==> src/rtl/fetch_controller_pkg.sv <==
// Shared fetch-stage definitions: default widths, halt encoding and the fetch FSM state type.
package fetch_controller_pkg;
   localparam int unsigned FC_PC_W    = 8;
   localparam int unsigned FC_INSTR_W = 32;
   localparam int unsigned FC_PC_STEP = 4;
   localparam logic [31:0] FC_HALT_INSTR = 32'hFFFF_FFFF;

   typedef enum logic [1:0] {
      FS_IDLE = 2'd0,
      FS_RUN  = 2'd1,
      FS_HALT = 2'd2
   } fetch_state_e;
endpackage

==> src/rtl/fetch_controller_buffer.sv <==
// Two-entry {pc, instr} FIFO between instruction memory and decode; flush wins over push/pop.
module fetch_controller_buffer #(
   parameter int unsigned PC_W    = 8,
   parameter int unsigned INSTR_W = 32
) (
   input  logic               clk_i,
   input  logic               rst_ni,
   input  logic               push_i,
   input  logic [PC_W-1:0]    push_pc_i,
   input  logic [INSTR_W-1:0] push_instr_i,
   input  logic               pop_i,
   input  logic               flush_i,
   output logic [PC_W-1:0]    head_pc_o,
   output logic [INSTR_W-1:0] head_instr_o,
   output logic [1:0]         count_o,
   output logic               empty_o
);
   logic [PC_W-1:0]    pc_q    [2];
   logic [INSTR_W-1:0] instr_q [2];
   logic               wr_ptr_q, wr_ptr_d;
   logic               rd_ptr_q, rd_ptr_d;
   logic [1:0]         count_q, count_d;

   always_comb begin
      wr_ptr_d = wr_ptr_q;
      rd_ptr_d = rd_ptr_q;
      count_d  = count_q;
      if (flush_i) begin
         wr_ptr_d = 1'b0;
         rd_ptr_d = 1'b0;
         count_d  = 2'd0;
      end else begin
         if (push_i) wr_ptr_d = ~wr_ptr_q;
         if (pop_i)  rd_ptr_d = ~rd_ptr_q;
         count_d = count_q + {1'b0, push_i} - {1'b0, pop_i};
      end
   end

   always_ff @(posedge clk_i or negedge rst_ni) begin
      if (!rst_ni) begin
         pc_q[0]    <= '0;
         pc_q[1]    <= '0;
         instr_q[0] <= '0;
         instr_q[1] <= '0;
         wr_ptr_q   <= 1'b0;
         rd_ptr_q   <= 1'b0;
         count_q    <= 2'd0;
      end else begin
         if (push_i && !flush_i) begin
            pc_q[wr_ptr_q]    <= push_pc_i;
            instr_q[wr_ptr_q] <= push_instr_i;
         end
         wr_ptr_q <= wr_ptr_d;
         rd_ptr_q <= rd_ptr_d;
         count_q  <= count_d;
      end
   end

   assign head_pc_o    = pc_q[rd_ptr_q];
   assign head_instr_o = instr_q[rd_ptr_q];
   assign count_o      = count_q;
   assign empty_o      = (count_q == 2'd0);
endmodule

==> src/rtl/fetch_controller.sv <==
// Fetch stage: PC generation, single in-flight read tracking, redirect/halt handling,
// and a two-entry return buffer presented to decode over valid/ready.
module fetch_controller
   import fetch_controller_pkg::*;
#(
   parameter int unsigned        PC_W       = FC_PC_W,
   parameter int unsigned        INSTR_W    = FC_INSTR_W,
   parameter logic [PC_W-1:0]    RESET_PC   = '0,
   parameter logic [PC_W-1:0]    PC_STEP    = PC_W'(FC_PC_STEP),
   parameter logic [INSTR_W-1:0] HALT_INSTR = INSTR_W'(FC_HALT_INSTR)
) (
   input  logic               clk_i,
   input  logic               rst_ni,
   input  logic               start_i,
   output logic [PC_W-1:0]    imem_pc_o,
   input  logic [INSTR_W-1:0] imem_instr_i,
   input  logic               redirect_valid_i,
   input  logic [PC_W-1:0]    redirect_pc_i,
   output logic               if_valid_o,
   input  logic               if_ready_i,
   output logic [INSTR_W-1:0] if_instr_o,
   output logic [PC_W-1:0]    if_pc_o,
   output logic               halted_o
);
   fetch_state_e    state_q, state_d;
   logic [PC_W-1:0] pc_q, pc_d;
   logic            inflight_q, inflight_d;
   logic [PC_W-1:0] inflight_pc_q, inflight_pc_d;

   logic       xfer, halt_xfer, flush, issue, push, empty;
   logic [1:0] count, occ;

   always_ff @(posedge clk_i or negedge rst_ni) begin
      if (!rst_ni) state_q <= FS_IDLE;
      else         state_q <= state_d;
   end

   always_comb begin
      state_d = state_q;
      unique case (state_q)
         FS_IDLE: if (start_i) state_d = FS_RUN;
         FS_RUN:  if (!redirect_valid_i && halt_xfer) state_d = FS_HALT;
         FS_HALT: if (redirect_valid_i) state_d = FS_RUN;
         default: state_d = FS_IDLE;
      endcase
   end

   // A read may issue while occupancy stays <= 2 after this edge; redirect and halt suppress it.
   always_comb begin
      xfer      = !empty && if_ready_i;
      halt_xfer = (state_q == FS_RUN) && xfer && (if_instr_o == HALT_INSTR);
      flush     = ((state_q != FS_IDLE) && redirect_valid_i) || halt_xfer;
      occ       = count + {1'b0, inflight_q};
      issue     = (state_q == FS_RUN) && !redirect_valid_i && !halt_xfer &&
                  ((occ < 2'd2) || ((occ == 2'd2) && xfer));
      push      = inflight_q && !flush;
      halted_o  = (state_q == FS_HALT);
   end

   always_comb begin
      pc_d = pc_q;
      if (state_q == FS_IDLE) begin
         if (start_i) pc_d = RESET_PC;
      end else if (redirect_valid_i) begin
         pc_d = redirect_pc_i;
      end else if (issue) begin
         pc_d = pc_q + PC_STEP;
      end
      inflight_d    = issue;
      inflight_pc_d = issue ? pc_q : inflight_pc_q;
   end

   always_ff @(posedge clk_i or negedge rst_ni) begin
      if (!rst_ni) begin
         pc_q          <= RESET_PC;
         inflight_q    <= 1'b0;
         inflight_pc_q <= '0;
      end else begin
         pc_q          <= pc_d;
         inflight_q    <= inflight_d;
         inflight_pc_q <= inflight_pc_d;
      end
   end

   fetch_controller_buffer #(
      .PC_W    (PC_W),
      .INSTR_W (INSTR_W)
   ) u_buffer (
      .clk_i        (clk_i),
      .rst_ni       (rst_ni),
      .push_i       (push),
      .push_pc_i    (inflight_pc_q),
      .push_instr_i (imem_instr_i),
      .pop_i        (xfer),
      .flush_i      (flush),
      .head_pc_o    (if_pc_o),
      .head_instr_o (if_instr_o),
      .count_o      (count),
      .empty_o      (empty)
   );

   assign imem_pc_o  = pc_q;
   assign if_valid_o = !empty;
endmodule
==> config.mk <==
export PLATFORM = ihp-sg13g2
export DESIGN_NAME = fetch_controller
export DESIGN_NICKNAME = d
export VERILOG_FILES = /design/src/rtl/fetch_controller_pkg.sv /design/src/rtl/fetch_controller_buffer.sv /design/src/rtl/fetch_controller.sv
export SDC_FILE = /design/constraint.sdc
export NUM_CORES = 1
export LEC_CHECK = 0
export BUFFER_PORTS_ARGS = -buffer_cell sg13g2_buf_2
export CAP_MARGIN = 20
export CORE_ASPECT_RATIO = 1.2
export CORE_MARGIN = 20
export CORE_UTILIZATION = 30
export CTS_CLUSTER_SIZE = 7
export DETAILED_ROUTE_END_ITERATION = 8
export SKIP_CTS_REPAIR_TIMING = 1
export SLEW_MARGIN = 20
export SYNTH_ARGS = -nofsm -noshare
export SYNTH_HDL_FRONTEND = slang
export SYNTH_SLANG_ARGS = --single-unit
==> constraint.sdc <==
create_clock -name clk_i -period 3.4 [get_ports clk_i]
set_input_delay 0 -clock clk_i [delete_from_list [all_inputs] [get_ports clk_i]]
set_output_delay 0 -clock clk_i [all_outputs]
set_load 0.01 [all_outputs]
# After elaboration in Yosys (flattened, before gate mapping)
# Index checks and enable logic that the tools add are counted.
# classes
n_lt_le_gt_ge,4
multipliers,0
n_addsub,4
n_div,0
bitwise,4
shift,0
n_mux,25
n_reduce_logical,26
eq_ne,7
# ops
operator,n
$mux W32,4
$bwmux W64,1
$mux W8,8
$demux W32 S1,1
$eq A32 B32 Y1 const B,1
$bwmux W16,1
$logic_and A1 B1 Y1,12
$add A8 B3 Y8 const B,1
$demux W8 S1,1
$mux W2,4
$ne A2 B2 Y1 const B,3
$pmux W2 S3,1
$reduce_bool A2 Y1,3
$add A2 B1 Y2,2
$eq A2 B2 Y1 const B,2
$ge A2 B2 Y1 const B,2
$logic_not A1 Y1,4
$logic_not A2 Y1,2
$mux W1,4
$not A1 Y2,2
$reduce_and A3 Y1,1
$reduce_bool A3 Y1,1
$eq A2 B1 Y1 const B,1
$logic_or A1 B1 Y1,2
other kinds (5),6
# totals
output_inout_bits,50
input_bits,45
latch_bits,0
mem_count,0
register_bits,103
rom_bits,0
ram_bits,0
word_cells,81

# Longest topological paths before layout
# Gate-level depths: netlist of run 1.
# logic_depth
word_depth,12
mapped_depth,11
mapped_depth_nobuf,7

# Modules after synthesis
# Synthesis of run 1 repeated with hierarchy kept, for this count alone.
# unflattened
cells_unflattened,354
area_unflattened_um2,8681.8
# by_module_without_submodules
module,instances,area_each_um2,cells_per_inst,seq_area_each_um2
fetch_controller_buffer,1,6662.4,235,4115.1
fetch_controller,1,2019.4,119,930.8

# Worst setup path before layout of run 1
# Ideal clock, no wire load.
# synth_timing
path_type,register -> register
startpoint,register u_buffer.rd_ptr_q
endpoint,register u_buffer.instr_q[2] in the netlist's numbering
n_path_buf,5
path_stages_with_launch,12
t_required_ns,3.278
setup_time_ns,0.122
period_less_slack_ns,1.459
setup_slack_ns,1.941
arrival_ns,1.337
cell_sequence,dfrbpq_1 > buf_16 > buf_16 > nor2b_1 > nand4_1 > a221oi_1 > nand4_1 > buf_4 > nand4_1 > buf_8 > buf_16 > mux2_1
# synth_between
elab_chain_len,10
# synth_rtl
element,line,text
from (decl),fetch_controller_buffer.sv:21,"logic rd_ptr_q, rd_ptr_d;"
from (signal assigned),fetch_controller_buffer.sv:54,rd_ptr_q <= rd_ptr_d;
$not A1 Y2 (not written as such) (*),fetch_controller_buffer.sv:60,assign head_instr_o = instr_q[rd_ptr_q];
$mux W32 (not written as such) (*) (3 in a row),fetch_controller_buffer.sv:60,
$eq A32 B32 Y1 (*),fetch_controller.sv:51,halt_xfer = (state_q == FS_RUN) && xfer && (if_instr_o == HALT_INSTR);
$logic_and A1 B1 Y1 (*),fetch_controller.sv:51,
$logic_or A1 B1 Y1 (*),fetch_controller.sv:52,flush = ((state_q != FS_IDLE) && redirect_valid_i) || halt_xfer;
$logic_not A1 Y1 (*),"fetch_controller_buffer.sv:49, fetch_controller.sv:56",
$logic_and A1 B1 Y1,fetch_controller.sv:56,push = inflight_q && !flush;
$logic_and A1 B1 Y1 (*),fetch_controller_buffer.sv:49,if (push_i && !flush_i) begin
"to (signal, indexed assignment)",fetch_controller_buffer.sv:51,instr_q[wr_ptr_q] <= push_instr_i;
to (decl),fetch_controller_buffer.sv:19,logic [INSTR_W-1:0] instr_q [2];
# Every way passes the cells marked *; elsewhere a longest branch is shown, timed or not. The select of a mux whose other input is x is not followed.
# A chain may end at the register's enable or synchronous reset.

# Worst setup path after layout of run 1
# layout_timing
startpoint,register u_buffer.rd_ptr_q
endpoint,register u_buffer.instr_q[30] in the netlist's numbering
# The elaborated chain is that of the path after synthesis.

==> flow_metrics.tcl, run 1 <==
set metrics [dict create \
    cts_htree_levels 4 \
    grt_pass1_vias 3728 \
    rsz0062_at_grt "no" \
    die_height_um 230.2 \
    tap-cell-count 0 \
    finalHoldViolCount 2 \
    utilization_pct 38.22 \
    criticalPathCategory "reg -> reg" \
    synth_seq_cells 103 \
    grt.overflow.total 0 \
    area_growth_pct 23.56 \
    synth-xor-area-share_pct 0.6417 \
    dpl_cell_area_sq_mm 0.009680 \
    dieArea_sq_mm 0.04571 \
    vias 3471 \
    clk-insertion-delay-late_ns 0.30 \
    die_w_um 198.5 \
    core-area_sq_mm 0.02925 \
    setup.worst_path.end_class "register" \
    synth_compound_area_share_pct 3.666 \
    max_stage_delay_ns 0.34 \
    crit_slowest_cell "nand4_1" \
    viasPerCell 6.220 \
    worst_slew_pin_slew_ns 0.4168 \
    synth_comb_area_leader "multiplexers" \
    total_power_mw 4.157 \
    wl_metal3_um 8355 \
    cp-start-kind "register" \
    r2r_cells 10 \
    drt-metal2-wl_um 9451 \
    crit_chain "buf_2 > buf_1 > and2_1 > nand4_1 > a22oi_1 > nand4_1 > nand4_1 > buf_1 > buf_1 > mux2_1" \
    syn-cell-area_sq_mm 0.009048 \
    yosysWarnings 1 \
    worst_ep_arrival_time_ns 2.72 \
    initial_core_util_pct 30.93 \
    numCtsBuffers 17 \
    fp-row-count 49 \
    port_buffers 94 \
    grt_pass1_wl_um 27020 \
    vdd_ir_drop_max_mv 2.091 \
    whs_path_depth 4 \
    fin_skew_ns 0.01825 \
    cp.required_ns 3.58 \
    drt_iter0_drc 147 \
    min_period_over_period_pct 74.77 \
    drv_slew 0 \
    slew-limit-headroom_pct 83.38 \
    antenna_cells 0 \
    place_congestion 0.5289 \
    path_clk_slew_ns 0.03 \
    timing.hold.ws_ns -0.01252 \
    ant_nets 0 \
    seq_area_sq_mm 0.005046 \
    maxCapViolations 0 \
    ys_types 29 \
    cp_top_family "buffers and inverters" \
    dr.pass1.iters 4 \
    fillers 1763 \
    finalWorstPathRequiredPeriod_ns 2.542 \
    synthMuxAreaShare_pct 24.66 \
    violations "negative hold slack, max-fanout violations" \
    path_depth 10 \
    nNetsFinal 596 \
    hold_path.class "in -> reg" \
    synthSimpleGateAreaFrac_pct 9.405 \
    drc 0 \
    path_max_fanout 8 \
    grtUsageTotal_pct 5.385 \
    outcome "finished, violations left" \
    postSynthCellCount 380 \
    setup_violations 0 \
    drive_gt1_share_pct 20.43 \
    cts_buffer_depth 2 \
    hpwl_um 14450 \
    ios 95 \
    power.density_mw_per_mm2 371.8 \
    antenna_found_initial 0 \
    ys_seq_area_share_pct 55.77 \
    critPathBufInv 4 \
    wirelength_um 18180 \
    fin_tns_setup_ns 0 \
    wl_per_cell_um 32.58 \
    grt_max_degree 17 \
    routed-wl-metal4_um 369 \
    synth_fp_nets 425 \
    cts.sinks 103 \
    power_leakage_nw 1215 \
    multiInputGateArea_sq_mm 0.003473 \
    avgSynthCellArea_sq_um 23.81 \
    stdcell_area_sq_mm 0.01118 \
    cts_tree "done" \
    max_freq_mhz 393.4 \
    cts_root_buf "buf_8" \
    fanout_violations 1 \
]
## metrics by stage
step,worst slack (ns),cells
after global routing,0.6612,558
after CTS,0.8505,515
after detailed placement,0.8595,489
after floorplan,1.941,380
after global placement,0.9374,489
final,0.8578,558
## cells in the final DEF, fill, tap and decap left out
master         Yosys  routed
and2_1             9       9
nor4_1             2       2
nand2_1           12      12
buf_1              8      36
nand3_1            6       6
dfrbpq_1         103     103
xnor2_1            3       3
nand4_1           14      14
nor2b_1           12      12
nor3_1             2       2
xor2_1             1       1
a21oi_1            6       6
nor2_1            12      12
mux2_1           123     123
a22oi_1            8       8
a21o_1             4       4
buf_16             6      16
buf_2              0      95
and4_1             3       3
nand2b_1           4       4
inv_1              7      16
and3_1             4       4
or2_1              7       7
o21ai_1            9       9
a221oi_1           4       4
buf_8              5       1
nor4_2             1       1
nand3b_1           1       1
dlygate4sd3_1      0      43
nor2_2             1       1
## synthesized netlist by cell type
cell	instances	area [sq um]
a221oi_1	4	58.06
and4_1	3	43.55
buf_16	6	272.2
nand4_1	14	152.4
nor3_1	2	18.14
nor4_2	1	21.77
dfrbpq_1	103	5046
nand2_1	12	87.09
nor4_1	2	21.77
buf_8	5	117.9
and2_1	9	81.65
a21o_1	4	50.80
nor2_2	1	10.89
and3_1	4	50.80
mux2_1	123	2232
inv_1	7	38.10
nor2b_1	12	108.9
o21ai_1	9	81.65
or2_1	7	63.50
nand3_1	6	54.43
nand3b_1	1	12.70
a21oi_1	6	54.43
a22oi_1	8	86.79
buf_4	3	43.55
nor2_1	12	87.09
nand2b_1	4	36.29
buf_1	8	58.06
xor2_1	1	14.52
xnor2_1	3	43.55
## report_power, final
part,switching [mW],internal [mW],total (mW)
Clock,0.351,0.712,1.06
Combinational,0.296,0.460,0.756
Sequential,0.180,2.16,2.34
Total,0.827,3.33,4.16
## sequential cells by signal (all words and copies together), names as in the netlist
| register | flops |
|---|---|
| u_buffer.rd_ptr_q | 1 |
| inflight_pc_q | 8 |
| inflight_q | 1 |
| u_buffer.count_o | 2 |
| u_buffer.wr_ptr_q | 1 |
| u_buffer.pc_q | 16 |
| imem_pc_o | 8 |
| u_buffer.instr_q | 64 |
| state_q | 2 |
## worst reg2reg max path, stage delays in order, from the launching register on
cell      delay [ns]
dfrbpq_1        0.26
buf_2           0.16
buf_1           0.20
and2_1          0.14
nand4_1         0.13
a22oi_1         0.18
nand4_1         0.34
nand4_1         0.26
buf_1           0.27
buf_1           0.27
mux2_1          0.21
## layout make-up
cell class,instances,share of cell area (%)
clock buffers,17,6.702
clock inverters,9,0.4382
inverters,7,0.3408
multi-input cells,248,31.06
flip-flops and latches,103,45.13
repair buffers,174,16.33
## path summary, 6_finish.rpt
path / startpoint / to / slack, ns
max in group asynchronous: rst_ni / u_buffer.instr_q[11]$_DFFE_PN0P_ / 2.31
max reg2reg: u_buffer.rd_ptr_q$_DFFE_PN0P_ / u_buffer.instr_q[30]$_DFFE_PN0P_ / 0.86
max: u_buffer.rd_ptr_q$_DFFE_PN0P_ / u_buffer.instr_q[30]$_DFFE_PN0P_ / 0.86
min reg2reg: u_buffer.instr_q[62]$_DFFE_PN0P_ / u_buffer.instr_q[62]$_DFFE_PN0P_ / 0.31
min: if_ready_i / u_buffer.count_o[1]$_DFF_PN0_ / -0.01
min in group asynchronous: rst_ni / inflight_pc_q[5]$_DFFE_PN0P_ / 0.30
## layer usage
metal | GRT usage (%) | vias up | share of wire (%)
Metal3 | 8.576 | 63 | 46
Metal4 | 0.4257 | 2 | 2.0
Metal1 | - | 1802 | -
Metal2 | 13.12 | 1604 | 52
Metal5 | 0 | - | 0.011
## cell families after synthesis
group	after synthesis
AOI/OAI and AO/OA	31
xor gates and xnor gates	4
buffers and inverters	29
DFF	103
muxes	123
and+or+nand+nor	90
Note: power is estimated with default switching activity, not from simulation.
==> run 2, diff against run 1 <==
- clock period: 3.4 -> 2.1 ns (I/O delays scaled with it)
==> flow_metrics.tcl, run 2 (synthesis results as in run 1) <==
set metrics [dict create \
    outcome "finished, violations left" \
    violations "max-fanout violations" \
    cts_htree_levels 4 \
    initial_core_util_pct 30.93 \
    die_height_um 230.2 \
    path_clk_slew_ns 0.03 \
    max_stage_delay_ns 0.24 \
    vias 3492 \
    whs_path_depth 4 \
    clk-insertion-delay-late_ns 0.30 \
    setup.worst_path.end_class "register" \
    final_cell_mix "mux2_1 (123), dfrbpq_1 (103), buf_2 (103)" \
    fin_skew_ns 0.006189 \
    numCtsBuffers 17 \
    crit_slowest_cell "dfrbpq_1" \
    wl_per_cell_um 32.33 \
    viasPerCell 6.181 \
    tap-cell-count 0 \
    reg2reg_from "u_buffer.rd_ptr_q$_DFFE_PN0P_" \
    place_congestion 0.5225 \
    reg2reg_to "inflight_pc_q[7]$_DFFE_PN0P_" \
    fin_tns_setup_ns 0 \
    vdd_ir_drop_max_mv 6.802 \
    mostFrequentLayoutCell "mux2_1" \
    rsz0062_at_grt "no" \
    nNetsFinal 603 \
    drt_iter0_drc 160 \
    hold_path.class "in -> reg" \
    finalHoldViolCount 0 \
    grtUsageTotal_pct 5.313 \
    port_buffers 94 \
    die_w_um 198.5 \
    antenna_cells 0 \
    crit_chain "buf_1 > and2_1 > nand4_1 > a22oi_1 > nand4_1 > buf_1 > and2_1 > buf_1 > mux2_1" \
    fp-row-count 49 \
    cts_buffer_depth 2 \
    cp.required_ns 2.28 \
    power.density_mw_per_mm2 596.9 \
    setup.worst_path.start "u_buffer.rd_ptr_q$_DFFE_PN0P_" \
    crit_path_end "inflight_pc_q[7]$_DFFE_PN0P_" \
    dr.pass1.iters 4 \
    dieArea_sq_mm 0.04571 \
    slew-limit-headroom_pct 82.23 \
    cts.sinks 103 \
    cp-start-kind "register" \
    wirelength_um 18270 \
    criticalPathCategory "reg -> reg" \
    fillers 1770 \
    worst_slew_pin_slew_ns 0.4455 \
    largest_registers "u_buffer.instr_q (64), u_buffer.pc_q (16)" \
    fanout_violations 1 \
    crit_top_cell "buf_1" \
    drive_gt1_share_pct 21.95 \
    path_max_fanout 8 \
    setup_violations 0 \
    maxCapViolations 0 \
    grt_max_degree 17 \
    top_register "u_buffer.instr_q" \
    area_growth_pct 24.74 \
    drv_slew 0 \
    antenna_found_initial 0 \
    r2r_cells 9 \
    grt.overflow.total 0 \
    ios 95 \
    rrSetupSlack_ns 0.18 \
    core-area_sq_mm 0.02925 \
    drc 0 \
    worst_ep_arrival_time_ns 2.10 \
    finalWorstPathRequiredPeriod_ns 1.923 \
    grt_pass1_wl_um 26660 \
    utilization_pct 38.59 \
    hpwl_um 14470 \
    max_freq_mhz 520.0 \
    power_leakage_nw 1211 \
    cts_root_buf "buf_8" \
    ant_nets 0 \
    min_period_over_period_pct 91.58 \
    cts_tree "done" \
    largest_reg_flops 64 \
    grt_pass1_vias 3705 \
]
[run 2: cell count changes in the layout (fill, tap and decap cells not counted), sizes merged]
cell         delta
buf             +6
dlygate4sd3     +1
[run 2: how the worst min path moves through the flow]
stage                startpoint                       endpoint  slack, ns
2_1_floorplan            rst_ni       imem_pc_o[0]$_DFFE_PN0P_        0.1
3_3_place_gp   redirect_valid_i         state_q[1]$_DFFE_PN0P_       0.17
3_5_place_dp   redirect_valid_i         state_q[1]$_DFFE_PN0P_       0.17
4_1_cts        redirect_valid_i         state_q[1]$_DFFE_PN0P_      -0.14
5_1_grt              if_ready_i  u_buffer.count_o[1]$_DFF_PN0_      0.006
6_report             if_ready_i  u_buffer.count_o[1]$_DFF_PN0_      0.005
[run 2: stage by stage]
step | worst slack, ns | std cells | hold WS, ns | power (mW) | area [sq um]
2_1_floorplan | 0.6408 | 380 | 0.09701 | 4.498 | 9048
3_3_place_gp | 0.1821 | 494 | 0.1685 | 4.966 | 9760
3_5_place_dp | 0.08363 | 494 | 0.1663 | 5.006 | 9760
4_1_cts | 0.09207 | 520 | -0.1445 | 6.755 | 10560
5_1_grt | 0.03351 | 565 | 0.006347 | 7.007 | 11290
6_report | 0.1769 | 565 | 0.005085 | 6.737 | 11290
[run 2: layout make-up]
type                       count  area, sq um  share of cell area [%]
sequential                   103         5046                   44.70
inverter                       7        38.10                  0.3376
multi-input combinational    248         3473                   30.77
clock buffer                  17        749.3                   6.639
timing repair buffer         181         1932                   17.12
clock inverter                 9        48.99                  0.4340
[run 2: power by group]
group          switching [mW]  internal (mW)
Clock                   0.570           1.15
Combinational           0.473          0.753
Sequential              0.294           3.49
[run 2: worst max-delay path, delay by kind of cell (launching register included)]
family / cells / cell delay (ns)
buffers and inverters: 3 / 0.55
flip-flops: 1 / 0.24
multiplexers: 1 / 0.17
AND/OR/NAND/NOR: 4 / 0.64
AO/OA/AOI/OAI: 1 / 0.20
[run 2: per-layer routing]
metal / vias up / wire length, um / GRT usage [%]
Metal1: 1826 / - / -
Metal2: 1604 / 9801 / 13.50
Metal3: 62 / 7950 / 8.092
Metal4: 0 / 514 / 0.3564
Metal5: - / 0 / 0
